--- src/rtl/snn_input_loader_if.sv ---
// ---------------------------------------------------------------------------
// snn_input_loader_if
//  Bundles the byte stream, the core-side pixel read port, the core
//  handshake and the status outputs of snn_input_loader.
//  master : the environment (byte source + snn_core) driving the loader
//  slave  : snn_input_loader itself
//  Signals:
//   rx_data/rx_valid        image byte stream (one-cycle strobe per byte)
//   addr_input_unit/q_input pixel read port, one-cycle read latency
//   start/done/digit        handshake with snn_core
//   result_digit/valid      captured classification
//   busy/rx_drop            status
// ---------------------------------------------------------------------------
interface snn_input_loader_if;
  logic [7:0] rx_data;
  logic       rx_valid;
  logic [9:0] addr_input_unit;
  logic       q_input;
  logic       start;
  logic       done;
  logic [3:0] digit;
  logic [3:0] result_digit;
  logic       result_valid;
  logic       busy;
  logic       rx_drop;

  modport master (
    output rx_data, rx_valid, addr_input_unit, done, digit,
    input  q_input, start, result_digit, result_valid, busy, rx_drop
  );

  modport slave (
    input  rx_data, rx_valid, addr_input_unit, done, digit,
    output q_input, start, result_digit, result_valid, busy, rx_drop
  );
endinterface

--- src/rtl/snn_input_loader.sv ---
// ---------------------------------------------------------------------------
// snn_input_loader
//  Upstream stage of snn_core. Collects one binary image (NUM_PIXELS pixels,
//  8 pixels per byte) from a byte stream, then pulses start to the core and
//  serves pixels with one-cycle read latency while the core runs. When the
//  core reports done, the classified digit is captured and the loader
//  re-arms for the next image.
//  Ports:
//   clk  system clock, all logic on posedge
//   rst  synchronous active-high reset (image memory is not cleared)
//   bus  snn_input_loader_if.slave: byte stream, pixel read port, core
//        handshake, result and status outputs
// ---------------------------------------------------------------------------
module snn_input_loader #(
  parameter int NUM_PIXELS = 784
) (
  input  logic                 clk,
  input  logic                 rst,
  snn_input_loader_if.slave    bus
);

  localparam int NUM_BYTES = NUM_PIXELS / 8;
  localparam int CNT_W     = $clog2(NUM_BYTES);
  localparam logic [CNT_W-1:0] LAST_BYTE = CNT_W'(NUM_BYTES - 1);
  localparam logic [9:0]       ADDR_LIM  = 10'(NUM_PIXELS);

  typedef enum logic [1:0] {
    S_LOAD  = 2'd0,
    S_START = 2'd1,
    S_RUN   = 2'd2,
    S_LATCH = 2'd3
  } state_t;

  state_t           state_q, state_d;
  logic [CNT_W-1:0] byte_cnt_q, byte_cnt_d;
  logic             q_input_q, q_input_d;
  logic             start_q, start_d;
  logic [3:0]       result_digit_q, result_digit_d;
  logic             result_valid_q, result_valid_d;
  logic             busy_q, busy_d;
  logic             rx_drop_q, rx_drop_d;
  logic             mem_we;

  logic [7:0]       mem [NUM_BYTES];

  logic [6:0]       rd_byte;
  logic [2:0]       rd_bit;

  assign rd_byte = bus.addr_input_unit[9:3];
  assign rd_bit  = bus.addr_input_unit[2:0];

  always_comb begin
    state_d        = state_q;
    byte_cnt_d     = byte_cnt_q;
    result_digit_d = result_digit_q;
    mem_we         = 1'b0;

    case (state_q)
      S_LOAD: begin
        if (bus.rx_valid) begin
          mem_we = 1'b1;
          if (byte_cnt_q == LAST_BYTE) begin
            byte_cnt_d = '0;
            state_d    = S_START;
          end else begin
            byte_cnt_d = byte_cnt_q + CNT_W'(1);
          end
        end
      end
      S_START: state_d = S_RUN;
      S_RUN: begin
        if (bus.done) state_d = S_LATCH;
      end
      S_LATCH: begin
        // The core's digit settles the cycle after done, i.e. while here.
        result_digit_d = bus.digit;
        state_d        = S_LOAD;
      end
      default: state_d = S_LOAD;
    endcase

    // Registered outputs computed from the upcoming state so they line up
    // with the state they describe.
    start_d        = (state_d == S_START);
    // Busy stays high through the result_valid cycle that follows LATCH.
    busy_d         = (state_d != S_LOAD) || (state_q == S_LATCH);
    result_valid_d = (state_q == S_LATCH);
    rx_drop_d      = bus.rx_valid && (state_q != S_LOAD);

    // addr < NUM_PIXELS guarantees rd_byte stays inside the memory.
    q_input_d = 1'b0;
    if (bus.addr_input_unit < ADDR_LIM) q_input_d = mem[rd_byte][rd_bit];
  end

  always_ff @(posedge clk) begin
    if (rst) begin
      state_q        <= S_LOAD;
      byte_cnt_q     <= '0;
      q_input_q      <= 1'b0;
      start_q        <= 1'b0;
      result_digit_q <= 4'd0;
      result_valid_q <= 1'b0;
      busy_q         <= 1'b0;
      rx_drop_q      <= 1'b0;
    end else begin
      state_q        <= state_d;
      byte_cnt_q     <= byte_cnt_d;
      q_input_q      <= q_input_d;
      start_q        <= start_d;
      result_digit_q <= result_digit_d;
      result_valid_q <= result_valid_d;
      busy_q         <= busy_d;
      rx_drop_q      <= rx_drop_d;
    end
  end

  // Image memory: never reset; a byte arriving under reset is not stored.
  always_ff @(posedge clk) begin
    if (mem_we && !rst) mem[byte_cnt_q] <= bus.rx_data;
  end

  assign bus.q_input      = q_input_q;
  assign bus.start        = start_q;
  assign bus.result_digit = result_digit_q;
  assign bus.result_valid = result_valid_q;
  assign bus.busy         = busy_q;
  assign bus.rx_drop      = rx_drop_q;

endmodule

--- src/flat_wrapper.sv ---
// flat-port wrapper written by rule: the top's interface ports become plain ports
module snn_input_loader_flat 
#(
  parameter int NUM_PIXELS = 784
)
  (clk, rst, bus_rx_data, bus_rx_valid, bus_addr_input_unit, bus_done, bus_digit, bus_q_input, bus_start, bus_result_digit, bus_result_valid, bus_busy, bus_rx_drop);
  snn_input_loader_if bus_i ();
  input  logic clk;
  input  logic rst;
  input wire logic [$bits(bus_i.rx_data)-1:0] bus_rx_data;
  input wire logic [$bits(bus_i.rx_valid)-1:0] bus_rx_valid;
  input wire logic [$bits(bus_i.addr_input_unit)-1:0] bus_addr_input_unit;
  input wire logic [$bits(bus_i.done)-1:0] bus_done;
  input wire logic [$bits(bus_i.digit)-1:0] bus_digit;
  output wire logic [$bits(bus_i.q_input)-1:0] bus_q_input;
  output wire logic [$bits(bus_i.start)-1:0] bus_start;
  output wire logic [$bits(bus_i.result_digit)-1:0] bus_result_digit;
  output wire logic [$bits(bus_i.result_valid)-1:0] bus_result_valid;
  output wire logic [$bits(bus_i.busy)-1:0] bus_busy;
  output wire logic [$bits(bus_i.rx_drop)-1:0] bus_rx_drop;
  assign bus_i.rx_data = bus_rx_data;
  assign bus_i.rx_valid = bus_rx_valid;
  assign bus_i.addr_input_unit = bus_addr_input_unit;
  assign bus_i.done = bus_done;
  assign bus_i.digit = bus_digit;
  assign bus_q_input = bus_i.q_input;
  assign bus_start = bus_i.start;
  assign bus_result_digit = bus_i.result_digit;
  assign bus_result_valid = bus_i.result_valid;
  assign bus_busy = bus_i.busy;
  assign bus_rx_drop = bus_i.rx_drop;
  snn_input_loader #(.NUM_PIXELS(NUM_PIXELS)) u_core (.clk(clk), .rst(rst), .bus(bus_i));
endmodule
--- config.mk ---
export PLATFORM = asap7
export DESIGN_NAME = snn_input_loader_flat
export DESIGN_NICKNAME = d
export VERILOG_FILES = /design/src/rtl/snn_input_loader_if.sv /design/src/rtl/snn_input_loader.sv /design/src/flat_wrapper.sv
export SDC_FILE = /design/constraint.sdc
export NUM_CORES = 1
export LEC_CHECK = 0
export ABC_AREA = 0
export BUFFER_PORTS_ARGS = -buffer_cell BUFx2_ASAP7_75t_R
export CORE_UTILIZATION = 60
export CORNER = TC
export DETAILED_ROUTE_END_ITERATION = 16
export PLACE_DENSITY = 0.76
export SLEW_MARGIN = 20
export SYNTH_ARGS = -nofsm -noshare
export SYNTH_HDL_FRONTEND = slang
export SYNTH_SLANG_ARGS = --single-unit
export TNS_END_PERCENT = 1
--- constraint.sdc ---
# times in ps, capacitances in fF
create_clock -name clk -period 450 [get_ports clk]
set_input_delay 45 -clock clk [delete_from_list [all_inputs] [get_ports clk]]
set_output_delay 45 -clock clk [all_outputs]
set_load 1 [all_outputs]
# Word-level counts from Yosys, hierarchy flattened
# Memories as Yosys holds them, arrays and structs flattened.
# Cells that the tools add are included.
dict set report classes {
  addsub 1
  n_reduce_logical 9
  n_eq_ne 5
  n_bitwise 1
  order_cmp 2
  n_mux 11
}
# op count
set op_table {}
lappend op_table {{$lt 10x10->1 const B} 1}
lappend op_table {{$pmux 2 s4} 1}
lappend op_table {{$add 7x1->7 const B} 1}
lappend op_table {{$eq 7x7->1 const B} 1}
lappend op_table {{$mux 7} 1}
lappend op_table {{$mux 2} 3}
lappend op_table {{$mux 1} 5}
lappend op_table {{$eq 2x1->1 const B} 2}
lappend op_table {{$eq 2x2->1 const B} 2}
lappend op_table {{$lt 3x4->1 const B} 1}
lappend op_table {{$reduce_bool 2->1} 2}
lappend op_table {{$bmux 1 s3} 1}
lappend op_table {{$logic_and 1x1->1} 2}
lappend op_table {{$logic_not 2->1} 1}
lappend op_table {{$reduce_and 2->1} 1}
lappend op_table {{$reduce_or 2->1} 1}
lappend op_table {{$logic_not 1->1} 1}
lappend op_table {{$logic_or 1x1->1} 1}
lappend op_table {{$not 1->1} 1}
dict set report totals {
  regBits 18
  mem_count 1
  mem_bits_rw 784
  out_inout_bits 9
  wordCells 38
  inputBits 26
}
# name words word_bits read_ports rd_clocked_by_memory_dff write_ports line_no
set mem_list {}
lappend mem_list {u_core.mem 98 8 1 0 1 snn_input_loader.sv:44} ;# logic [7:0] mem [NUM_BYTES];

# Logic depth before layout (Yosys ltp)
# Gate-level depths: netlist of the first run.
dict set report logic_depth {
  ltp_word 6
  mapped_depth 12
  mapped_depth_nobuf 8
}

# Worst setup path before layout of the first run
# OpenSTA, ideal clock, no wires.
dict set report synth_path {
  kind {register -> register}
  from {reg u_core.state_q[1]}
  to {mem u_core.mem[90][0]}
  n_path_buf 3
  setup_ps 20.0
  path_slack_ps 90.4
  arrival_ps 339.6
  synth_period_minus_slack_ps 359.6
  path_stages_with_launch 11
  required_ps 430.0
  path_cell_list {DFFHQNx1 NAND3x2 OR3x1 OR2x2 BUFx3 OR3x1 BUFx3 INVx1 AND2x4 BUFx3 AO21x1}
}
dict set report synth_between {
  elab_chain_cells 5
}
# element line_no
set synth_rtl {}
lappend synth_rtl {{start, declared} snn_input_loader.sv:34} ;# state_t state_q, state_d;
lappend synth_rtl {{start signal, assigned} snn_input_loader.sv:106} ;# state_q <= state_d;
lappend synth_rtl {{$logic_not 2->1} snn_input_loader.sv:58} ;# case (state_q)
lappend synth_rtl {{$mux 1} snn_input_loader.sv:58}
lappend synth_rtl {{$logic_and 1x1->1} snn_input_loader.sv:119} ;# if (mem_we && !rst) mem[byte_cnt_q] <= bus.rx_data;
lappend synth_rtl {{$mux 1} snn_input_loader.sv:119}
lappend synth_rtl {{$mux 1 (not written as such)} snn_input_loader.sv:119}
lappend synth_rtl {{end, declared} snn_input_loader.sv:44}
# Every way passes these cells.

# Worst setup path after layout of the first run
dict set report layout_path {
  from {reg u_core.state_q[0]}
  to {mem u_core.mem[94][6]}
}
# Same word-level chain as after synthesis.

==> run_results.csv, run 1 <==
group,metric,value,unit
sta,max_freq,2.423,GHz
clock_network,clk_pin_slew,18,ps
place,port-buffer-count,34,
route,wirelength,12.15,mm
clock_network,post-cts-setup-buffers,0,
global_routing,grt_start_max_net_pins,78,
logic_synthesis,yosysWarnings,1,
worst_setup_path,crit_slowest_cell,"OR3x1",
global_routing,grt.overflow.total,0,
worst_setup_path,worstPathRequired,535,ps
worst_setup_path,cp.arrival,497,ps
place,place_congestion,0.6089,
power,p_clk_share,37.5,%
route,drtAntennaViolNets,0,
logic_synthesis,ys_ff_latch,802,
clock_network,cts_resized,0,
floorplanning,die_w,32.07,µm
clock_network,postCtsHoldBufs,18,
worst_setup_path,endpoint_kind,"flop",
power,combPwrFrac,9.3,%
finish,final_cell_mix,"AO21x1 (883), DFFHQNx1 (802), NOR2x1 (757)",
route,drc,0,
power,p_sw,1.004,mW
logic_synthesis,synth.net_count,4291,
sta,relSlewSlack,27.82,%
clock_network,htree_num_levels,2,
logic_synthesis,synth_area,542.4,µm²
finish,synthToLayoutAreaGrowth,2.580,%
min_path,hold_path_depth,4,
worst_setup_path,path_common_cell,"OR3x1",
sta,fin_worst_skew,15.14,ps
global_routing,grt_pass1_wl,18.05,mm
worst_setup_path,cp.depth,7,
route,num_vias,36380,
sta,finalHoldViolCount,0,
route,viasPerCell,8.261,
clock_network,cts_tree,"done",
power,p_per_area,7505,nW/µm²
route,drt_iter0_drc,894,
floorplanning,die_area,1028,µm²
finish,layout_commonest_cell,"AO21x1",
clock_network,numCtsBuffers,43,
route,dr.max_layer_used,"M7",
logic_synthesis,synth-seq-area-share,43.11,%
finish,nNetsFinal,4120,
route,m2Wirelength,4.654,mm
logic_synthesis,syn_inst,4265,
sta,setup_tns,0,ps
worst_setup_path,cp_slowest_stage_delay,87,ps
route,firstDrtPassIters,4,
floorplanning,core-area,899.8,µm²
place,dp_hpwl,7.916,mm
floorplanning,start_util,60.28,%
place,postPlaceCellArea,536.8,µm²
finish,layout-drive-gt1-share,19.63,%
sta,period_minus_slack,412.7,ps
clock_network,root_buffer,"BUFx8",
route,wl_m4,1.580,mm
finish,finalInstanceArea,556.4,µm²
clock_network,cts_buffer_depth,3,
min_path,hold_path.class,"primary input to flop",
outcome,status,"finished clean",
run,cap_violations,0,
worst_setup_path,worst-path-buf-inv,0,
worst_setup_path,reg2reg_depth,7,
power,p_int,3.172,mW
finish,fill_cells,4589,
power,seqPwrFrac,53.2,%
logic_synthesis,avgSynthCellArea,0.1272,µm²
worst_setup_path,start_kind,"flop",
worst_setup_path,cp_max_fo,16,
finish,final_core_util,61.84,%
logic_synthesis,synth-async-reset-ratio,0,%
sta,period_share,91.71,%
floorplanning,pin_count,35,
global_routing,grtUsageTotal,13.79,%
sta,rsz0062_at_grt,"false",
power,power.leakage,513.9,nW
route,wl_m3,5.649,mm
worst_setup_path,crit_chain,"NAND3x2, OR3x1, OR2x2, OR3x1, NOR2x2, NOR2x1, AO21x1",
global_routing,grt_pass1_vias,31260,
route,wl_per_cell,2.759,µm
worst_setup_path,crit_family,"simple AND/OR/NAND/NOR gates",
floorplanning,fp-row-count,111,
power,swShare,24.04,%
logic_synthesis,synth_cell_types,36,
clock_network,clk_latency,107,ps
sta,tightestPinTransition,231.0,ps
power,power,4.176,mW
finish,diodes,0,
place,dp_cells,4309,
sta,setup_violations,0,
sta,report.final.slew_viol_count,0,
finish,stdcell_count,4404,
power,ir_worst_vdd,3.224,mV
logic_synthesis,synthFlopType,"DFFHQNx1",
clock_network,clock-sinks,802,
worst_setup_path,worst-setup-path-type,"flop to flop",
floorplanning,die_h,32.07,µm
## cell type report
| type | instances | area [µm²] | area share [%] |
|---|---|---|---|
| Clock buffer | 69 | 17.64 | 3.171 |
| Sequential cell | 802 | 233.9 | 42.03 |
| Inverter | 257 | 11.37 | 2.044 |
| Tap cell | 278 | 8.106 | 1.457 |
| Timing Repair Buffer | 150 | 14.90 | 2.678 |
| Multi-Input combinational cell | 2840 | 269.9 | 48.51 |
| Clock inverter | 8 | 0.6415 | 0.1153 |
## cells by family (layout without fill, tap and decap cells)
logic type / count (synthesis) / in the layout / share of synthesized area (%)
AO/OA/AOI/OAI: 1390 / 1390 / 26.13
XOR/XNOR: 2 / 2 / 0.05913
buffers and inverters: 623 / 484 / 7.128
flip-flops: 802 / 802 / 43.11
AND/OR/NAND/NOR: 1448 / 1448 / 23.57
## sequential cells by signal, summed over array words and instances (netlist names)
name and flops:
u_core.state_q 2, u_core.byte_cnt_q 7, u_core.bus.busy 1, u_core.bus.rx_drop 1
u_core.bus.q_input 1, u_core.mem 784, u_core.bus.result_valid 1, u_core.bus.start 1
u_core.bus.result_digit 4
## metal layers
metal  up-vias  GRT usage, %
M4         194         3.969
M3        2238         26.83
M6           2             0
M7           -       0.02152
M5           8         2.235
M2       20070         34.43
M1       13870             -
## power groups by stage
stage          sequential, mW  combinational [mW]  clock [mW]
2_1_floorplan            2.29               0.323           0
3_3_place_gp             2.30               0.380           0
3_5_place_dp             2.30               0.382           0
4_1_cts                  2.23               0.386        1.56
5_1_grt                  2.22               0.403        1.62
6_report                 2.22               0.389        1.56
## metrics by stage
stage / hold WS (ps) / worst slack (ps)
after floorplan: 52.02 / 90.40
after global placement: 64.86 / 43.87
after detailed placement: 64.94 / 44.07
after CTS: 0.6961 / 44.87
after global routing: 2.631 / 23.77
final: 9.879 / 37.29
## cell usage after synthesis, drive strengths merged, types with 4 or more instances
master / number / share of area [%]
AO21: 883 / 14
DFFHQN: 802 / 43
NOR2: 765 / 12
BUF: 366 / 5.0
NAND2: 273 / 4.4
INV: 257 / 2.1
OA211: 226 / 4.9
AND2: 175 / 2.8
OAI21: 86 / 1.8
OR2: 79 / 1.3
OA21: 74 / 1.4
OR3: 65 / 1.0
AND3: 63 / 1.0
AOI221: 38 / 1.4
AO221: 30 / 0.81
AOI22: 24 / 0.65
OR4: 23 / 0.43
AO32: 7 / 0.15
OA221: 7 / 0.30
OA31: 4 / 0.16
## tightest hold or removal path, cell delays in order
cell	delay (ps)
BUFx2	15
BUFx2	17
BUFx2	17
OA211x2	30
## worst paths after layout
path / startpoint / to / slack, ps
setup / recovery: u_core.state_q[0]$_SDFF_PP0_ / u_core.mem[94][6]$_DFFE_PP_ / 37
hold / removal: bus_digit[0] / u_core.bus.result_digit[0]$_SDFFE_PP0P_ / 10
setup reg to reg: u_core.state_q[0]$_SDFF_PP0_ / u_core.mem[94][6]$_DFFE_PP_ / 37
hold reg to reg: u_core.mem[82][5]$_DFFE_PP_ / u_core.mem[82][5]$_DFFE_PP_ / 65
(Power assumes the default switching activity.)
==> inputs of run 2 (changes only) <==
- PLACE_DENSITY: 0.76 -> 0.79
==> run 2 against run 1 <==
Compared with the run above:
- core utilization shrank 0.18 points
- non-clock buffer count fell by 11
- die area is the same
- combinational power is essentially flat
- maximum frequency grew 3.2%
- critical endpoint is now u_core.mem[84][5]$_DFFE_PP_
- power shrank 0.98%
- largest power group unchanged
- cell area decreased by 0.29%
- count of clock-buffer cells in the layout decreased by 3
==> run_results.csv, run 2 (synthesis results as in run 1) <==
group,metric,value,unit
finish,layout-drive-gt1-share,19.40,%
route,drt_iter0_drc,977,
sta,period_minus_slack,399.8,ps
outcome,status,"finished clean",
finish,nNetsFinal,4108,
route,drtAntennaViolNets,0,
clock_network,clock-sinks,802,
power,power.leakage,511.2,nW
power,ir_worst_vdd,3.711,mV
finish,largest_register_ffs,784,
power,p_per_area,7453,nW/µm²
worst_setup_path,r2r-start,"u_core.state_q[1]$_SDFF_PP0_",
floorplanning,die_w,32.07,µm
clock_network,clk_latency,102,ps
floorplanning,start_util,60.28,%
min_path,hold_path.class,"primary input to flop",
finish,fill_cells,4593,
clock_network,post-cts-setup-buffers,0,
worst_setup_path,reg2reg_depth,8,
global_routing,grt_pass1_wl,17.98,mm
route,num_vias,36550,
floorplanning,pin_count,35,
sta,max_freq,2.502,GHz
clock_network,cts_buffer_depth,3,
route,drc,0,
place,port-buffer-count,34,
route,viasPerCell,8.323,
clock_network,cts_tree,"done",
place,postPlaceCellArea,535.8,µm²
clock_network,postCtsHoldBufs,17,
sta,fin_worst_skew,13.27,ps
finish,regMostFlops,"u_core.mem",
worst_setup_path,cp_max_fo,16,
finish,diodes,0,
sta,tightestPinTransition,224.1,ps
floorplanning,die_h,32.07,µm
finish,layout_commonest_cell,"AO21x1",
worst_setup_path,worstPathRequired,539,ps
clock_network,numCtsBuffers,42,
route,wl_per_cell,2.748,µm
sta,setup_violations,0,
worst_setup_path,endpoint_kind,"flop",
sta,relSlewSlack,29.97,%
route,firstDrtPassIters,4,
run,cap_violations,0,
sta,period_share,88.83,%
sta,report.final.slew_viol_count,0,
sta,finalHoldViolCount,0,
clock_network,htree_num_levels,2,
global_routing,grt_pass1_vias,31640,
worst_setup_path,worst-setup-path-type,"flop to flop",
floorplanning,die_area,1028,µm²
sta,setup_tns,0,ps
global_routing,grt_start_max_net_pins,89,
min_path,hold_path_depth,4,
place,place_congestion,0.5993,
min_path,hp-start,"rst",
worst_setup_path,start_kind,"flop",
worst_setup_path,r2r-end,"u_core.mem[84][5]$_DFFE_PP_",
floorplanning,fp-row-count,111,
clock_network,cts_resized,0,
global_routing,grt.overflow.total,0,
worst_setup_path,ff2ff_setup_slack,50,ps
finish,finalInstanceArea,554.8,µm²
min_path,min_to,"u_core.byte_cnt_q[6]$_SDFFE_PP0P_",
sta,rsz0062_at_grt,"false",
place,dp_hpwl,7.976,mm
worst_setup_path,cp.arrival,488,ps
finish,synthToLayoutAreaGrowth,2.279,%
route,wirelength,12.07,mm
global_routing,grtUsageTotal,13.66,%
finish,final_cell_mix,"AO21x1 (883), DFFHQNx1 (802), NOR2x1 (757)",
floorplanning,core-area,899.8,µm²
clock_network,root_buffer,"BUFx8",
clock_network,clk_pin_slew,18,ps
## run 2: how the worst max path moves through the flow
stage	startpoint	endpoint	slack, ps
2_1_floorplan	u_core.state_q[1]$_SDFF_PP0_	u_core.mem[90][0]$_DFFE_PP_	90
3_3_place_gp	bus_addr_input_unit[4]	u_core.bus.q_input$_SDFF_PP0_	31
3_5_place_dp	bus_addr_input_unit[4]	u_core.bus.q_input$_SDFF_PP0_	30
4_1_cts	u_core.state_q[1]$_SDFF_PP0_	u_core.mem[84][5]$_DFFE_PP_	57
5_1_grt	u_core.state_q[1]$_SDFF_PP0_	u_core.mem[84][5]$_DFFE_PP_	41
6_report	u_core.state_q[1]$_SDFF_PP0_	u_core.mem[84][5]$_DFFE_PP_	50
## run 2: area by class of cell
| class | instances | area [µm²] | share of cell area, % |
|---|---|---|---|
| tap | 278 | 8.106 | 1.461 |
| sequential | 802 | 233.9 | 42.15 |
| clock inverter | 10 | 0.8748 | 0.1577 |
| multi-input combinational | 2840 | 269.9 | 48.65 |
| inverter | 257 | 11.37 | 2.050 |
| timing repair buffer | 139 | 13.84 | 2.494 |
| clock buffer | 66 | 16.84 | 3.035 |
## run 2: worst max-delay path: stages (launching register included)
cell,delay [ps]
DFFHQNx1,71
NAND3x2,31
OR3x1,44
OR2x2,39
NOR2x1,50
BUFx3,40
AND2x2,52
NOR2x1,23
AO21x1,26
## run 2: stage by stage
step	instances	worst slack [ps]	util [%]	hold slack, ps	power (mW)
6_report	4392	50.24	61.66	6.568	4.135
5_1_grt	4392	40.91	61.66	1.560	4.198
4_1_cts	4392	57.08	61.66	0.4920	4.134
3_5_place_dp	4299	29.79	59.55	64.81	2.673
3_3_place_gp	4299	30.93	59.55	64.76	2.671
2_1_floorplan	4265	90.40	-	52.02	2.612
## run 2: metal layers
| layer | global-route usage [%] | vias up | wire, µm |
|---|---|---|---|
| M7 | 0 | - | 0 |
| M6 | 0 | 0 | 0 |
| M5 | 1.498 | 4 | 167 |
| M4 | 3.424 | 163 | 1645 |
| M3 | 27.94 | 2455 | 5830 |
| M2 | 33.56 | 20090 | 4425 |
| M1 | - | 13840 | - |
## run 2: power by group
part / switching [mW] / internal [mW] / leakage [nW] / total [mW]
combinational: 0.219 / 0.166 / 313 / 0.386
sequential: 0.0380 / 2.18 / 171 / 2.22
clock: 0.741 / 0.788 / 26.9 / 1.53
total: 0.998 / 3.14 / 511 / 4.13
==> inputs of run 3 (changes only) <==
- BUFFER_PORTS_ARGS: -buffer_cell BUFx2_ASAP7_75t_R -> not set
- DONT_BUFFER_PORTS: not set -> 1
- PLACE_DENSITY: 0.79 -> 0.78
- SLEW_MARGIN: 20 -> not set
==> run 3 against run 2 <==
Compared with the run above:
- register-to-register slack gained 14 ps
- first-iteration DRC count increased by 16%
- clock power barely moved
- non-clock buffer count is 21 lower
- the run now ends with slew limit, setup timing unresolved
- cell area is essentially flat
- critical path depth is 2 higher
- combinational power down 2%
- power grew 0.35%
- clock skew shrank 2.2 ps
==> run_results.csv, run 3 (synthesis results as in run 1) <==
group,metric,value,unit
clock_network,root_buffer,"BUFx8",
power,power.leakage,512.4,nW
route,wl_per_cell,2.733,µm
floorplanning,die_h,32.07,µm
route,num_vias,36270,
finish,finalInstanceArea,554.7,µm²
worst_setup_path,worst-setup-path-type,"primary input to flop",
outcome,violations,"slew limit, setup timing",
sta,fin_ws,-39.72,ps
floorplanning,pin_count,35,
place,place_ws,-6.297,ps
sta,period_share,108.8,%
sta,fin_worst_skew,11.10,ps
floorplanning,die_w,32.07,µm
finish,diodes,0,
worst_setup_path,ff2ff_setup_slack,64,ps
power,seqPwrFrac,53.5,%
run,cap_violations,0,
min_path,hp-start,"bus_rx_data[3]",
clock_network,htree_num_levels,2,
floorplanning,core-area,899.8,µm²
worst_setup_path,cp.depth,10,
global_routing,grtUsageTotal,13.47,%
floorplanning,fp-row-count,111,
sta,period_minus_slack,489.7,ps
power,p_per_area,7481,nW/µm²
worst_setup_path,endpoint_kind,"flop",
finish,largest_register_ffs,784,
route,viasPerCell,8.296,
finish,regArea,233.9,µm²
worst_setup_path,crit_start,"bus_addr_input_unit[4]",
power,p_int,3.155,mW
clock_network,numCtsBuffers,43,
power,combPwrFrac,9.1,%
worst_setup_path,cp_max_fo,264,
worst_setup_path,crit_family,"compound AO/OA/AOI/OAI gates",
floorplanning,die_area,1028,µm²
worst_setup_path,crit_chain,"BUFx24, OA211x2, OA21x2, OR4x1, OA221x2, OA211x2, OR4x1, AO32x1, BUFx2, BUFx2",
route,drt_iter0_drc,1130,
clock_network,clock-sinks,802,
sta,fin_hold_ws,2.204,ps
route,drc,0,
worst_setup_path,start_kind,"primary input",
finish,synthToLayoutAreaGrowth,2.255,%
power,swShare,23.96,%
place,postPlaceCellArea,531.4,µm²
global_routing,grt.overflow.total,0,
floorplanning,start_util,60.28,%
route,wirelength,11.95,mm
min_path,hold_path.class,"primary input to flop",
global_routing,grt_start_max_net_pins,301,
finish,layout-drive-gt1-share,19.00,%
sta,setup_tns,-39.72,ps
power,power,4.149,mW
worst_setup_path,crit_slowest_cell,"OA211x2",
finish,layout_commonest_cell,"AO21x1",
sta,relSlewSlack,-24.82,%
min_path,min_to,"u_core.mem[10][3]$_DFFE_PP_",
finish,nNetsFinal,4088,
place,port-buffer-count,0,
place,dp_cells,4252,
sta,max_freq,2.042,GHz
place,dp_hpwl,7.305,mm
place,place_congestion,0.5947,
route,firstDrtPassIters,4,
worst_setup_path,reg2reg_depth,10,
sta,setup_violations,1,
clock_network,cts_tree,"done",
worst_setup_path,cp.arrival,580,ps
worst_setup_path,r2r-end,"u_core.bus.q_input$_SDFF_PP0_",
finish,fill_cells,4514,
finish,final_cell_mix,"AO21x1 (883), DFFHQNx1 (802), NOR2x1 (757)",
global_routing,grt_pass1_wl,17.73,mm
min_path,hold_path_depth,2,
power,ir_worst_vdd,3.407,mV
worst_setup_path,r2r-start,"u_core.mem[74][0]$_DFFE_PP_",
route,drtAntennaViolNets,0,
clock_network,clk_latency,99,ps
worst_setup_path,cp_slowest_stage_delay,126,ps
global_routing,grt_pass1_vias,31090,
finish,multiInputGateArea,270.0,µm²
power,p_clk_share,37.4,%
outcome,status,"finished, violations left",
clock_network,cts_buffer_depth,3,
sta,finalHoldViolCount,0,
finish,final_core_util,61.64,%
sta,report.final.slew_viol_count,197,
power,p_sw,0.9941,mW
clock_network,clk_pin_slew,16,ps
sta,tightestPinTransition,399.4,ps
worst_setup_path,worst-path-buf-inv,3,
worst_setup_path,worstPathRequired,540,ps
finish,stdcell_count,4372,
finish,regMostFlops,"u_core.mem",
## run 3: cell count changes in the layout (fill, tap and decap cells not counted), sizes merged
| cell | delta |
|---|---|
| BUF | -24 |
| CKINVDC | +1 |
| INV | +3 |
## run 3: worst max-delay path by stage
stage | endpoint | slack (ps)
detailed placement | u_core.bus.q_input$_SDFF_PP0_ | -6
finish | u_core.bus.q_input$_SDFF_PP0_ | -40
global route | u_core.bus.q_input$_SDFF_PP0_ | -36
global placement | u_core.bus.q_input$_SDFF_PP0_ | 18
floorplan | u_core.mem[90][0]$_DFFE_PP_ | 90
CTS | u_core.bus.q_input$_SDFF_PP0_ | 74
## run 3: routing by layer
layer / vias up / global-route usage (%) / wire, µm
M6: 2 / 0 / 0
M3: 2393 / 26.70 / 5637
M5: 2 / 1.745 / 205
M1: 13800 / - / -
M2: 19910 / 34.40 / 4564
M7: - / 0 / 0
M4: 160 / 2.845 / 1543
## run 3: what timing repair did
item | CTS | global route
hold endpoints to repair | 799 | 1
setup endpoints to repair | 0 | 1
hold buffers | 39 | 1
setup buffers | 0 | 1
## run 3: power by group through the flow
stage | logic (mW) | clock network [mW] | registers, mW
after floorplan | 0.323 | 0 | 2.29
after global placement | 0.308 | 0 | 2.29
after detailed placement | 0.310 | 0 | 2.29
after CTS | 0.356 | 1.55 | 2.23
after global routing | 0.390 | 1.60 | 2.22
final | 0.377 | 1.55 | 2.22
## run 3: worst reg2reg max path, stage by stage (launching register included)
cell and delay (ps):
DFFHQNx1 61, NAND2x1 12, OA211x2 52, OR3x1 35, OA211x2 45, OR4x1 43, AO32x1 34, AO221x1 30
AO32x1 28, BUFx2 19, BUFx2 17
## run 3: cell type report
class	count	area share, %
Tap cell	278	1.462
Inverter	257	2.069
Clock inverter	14	0.2392
Sequential cell	802	42.16
Timing Repair Buffer	118	2.329
Multi-Input combinational cell	2840	48.68
Clock buffer	63	3.062
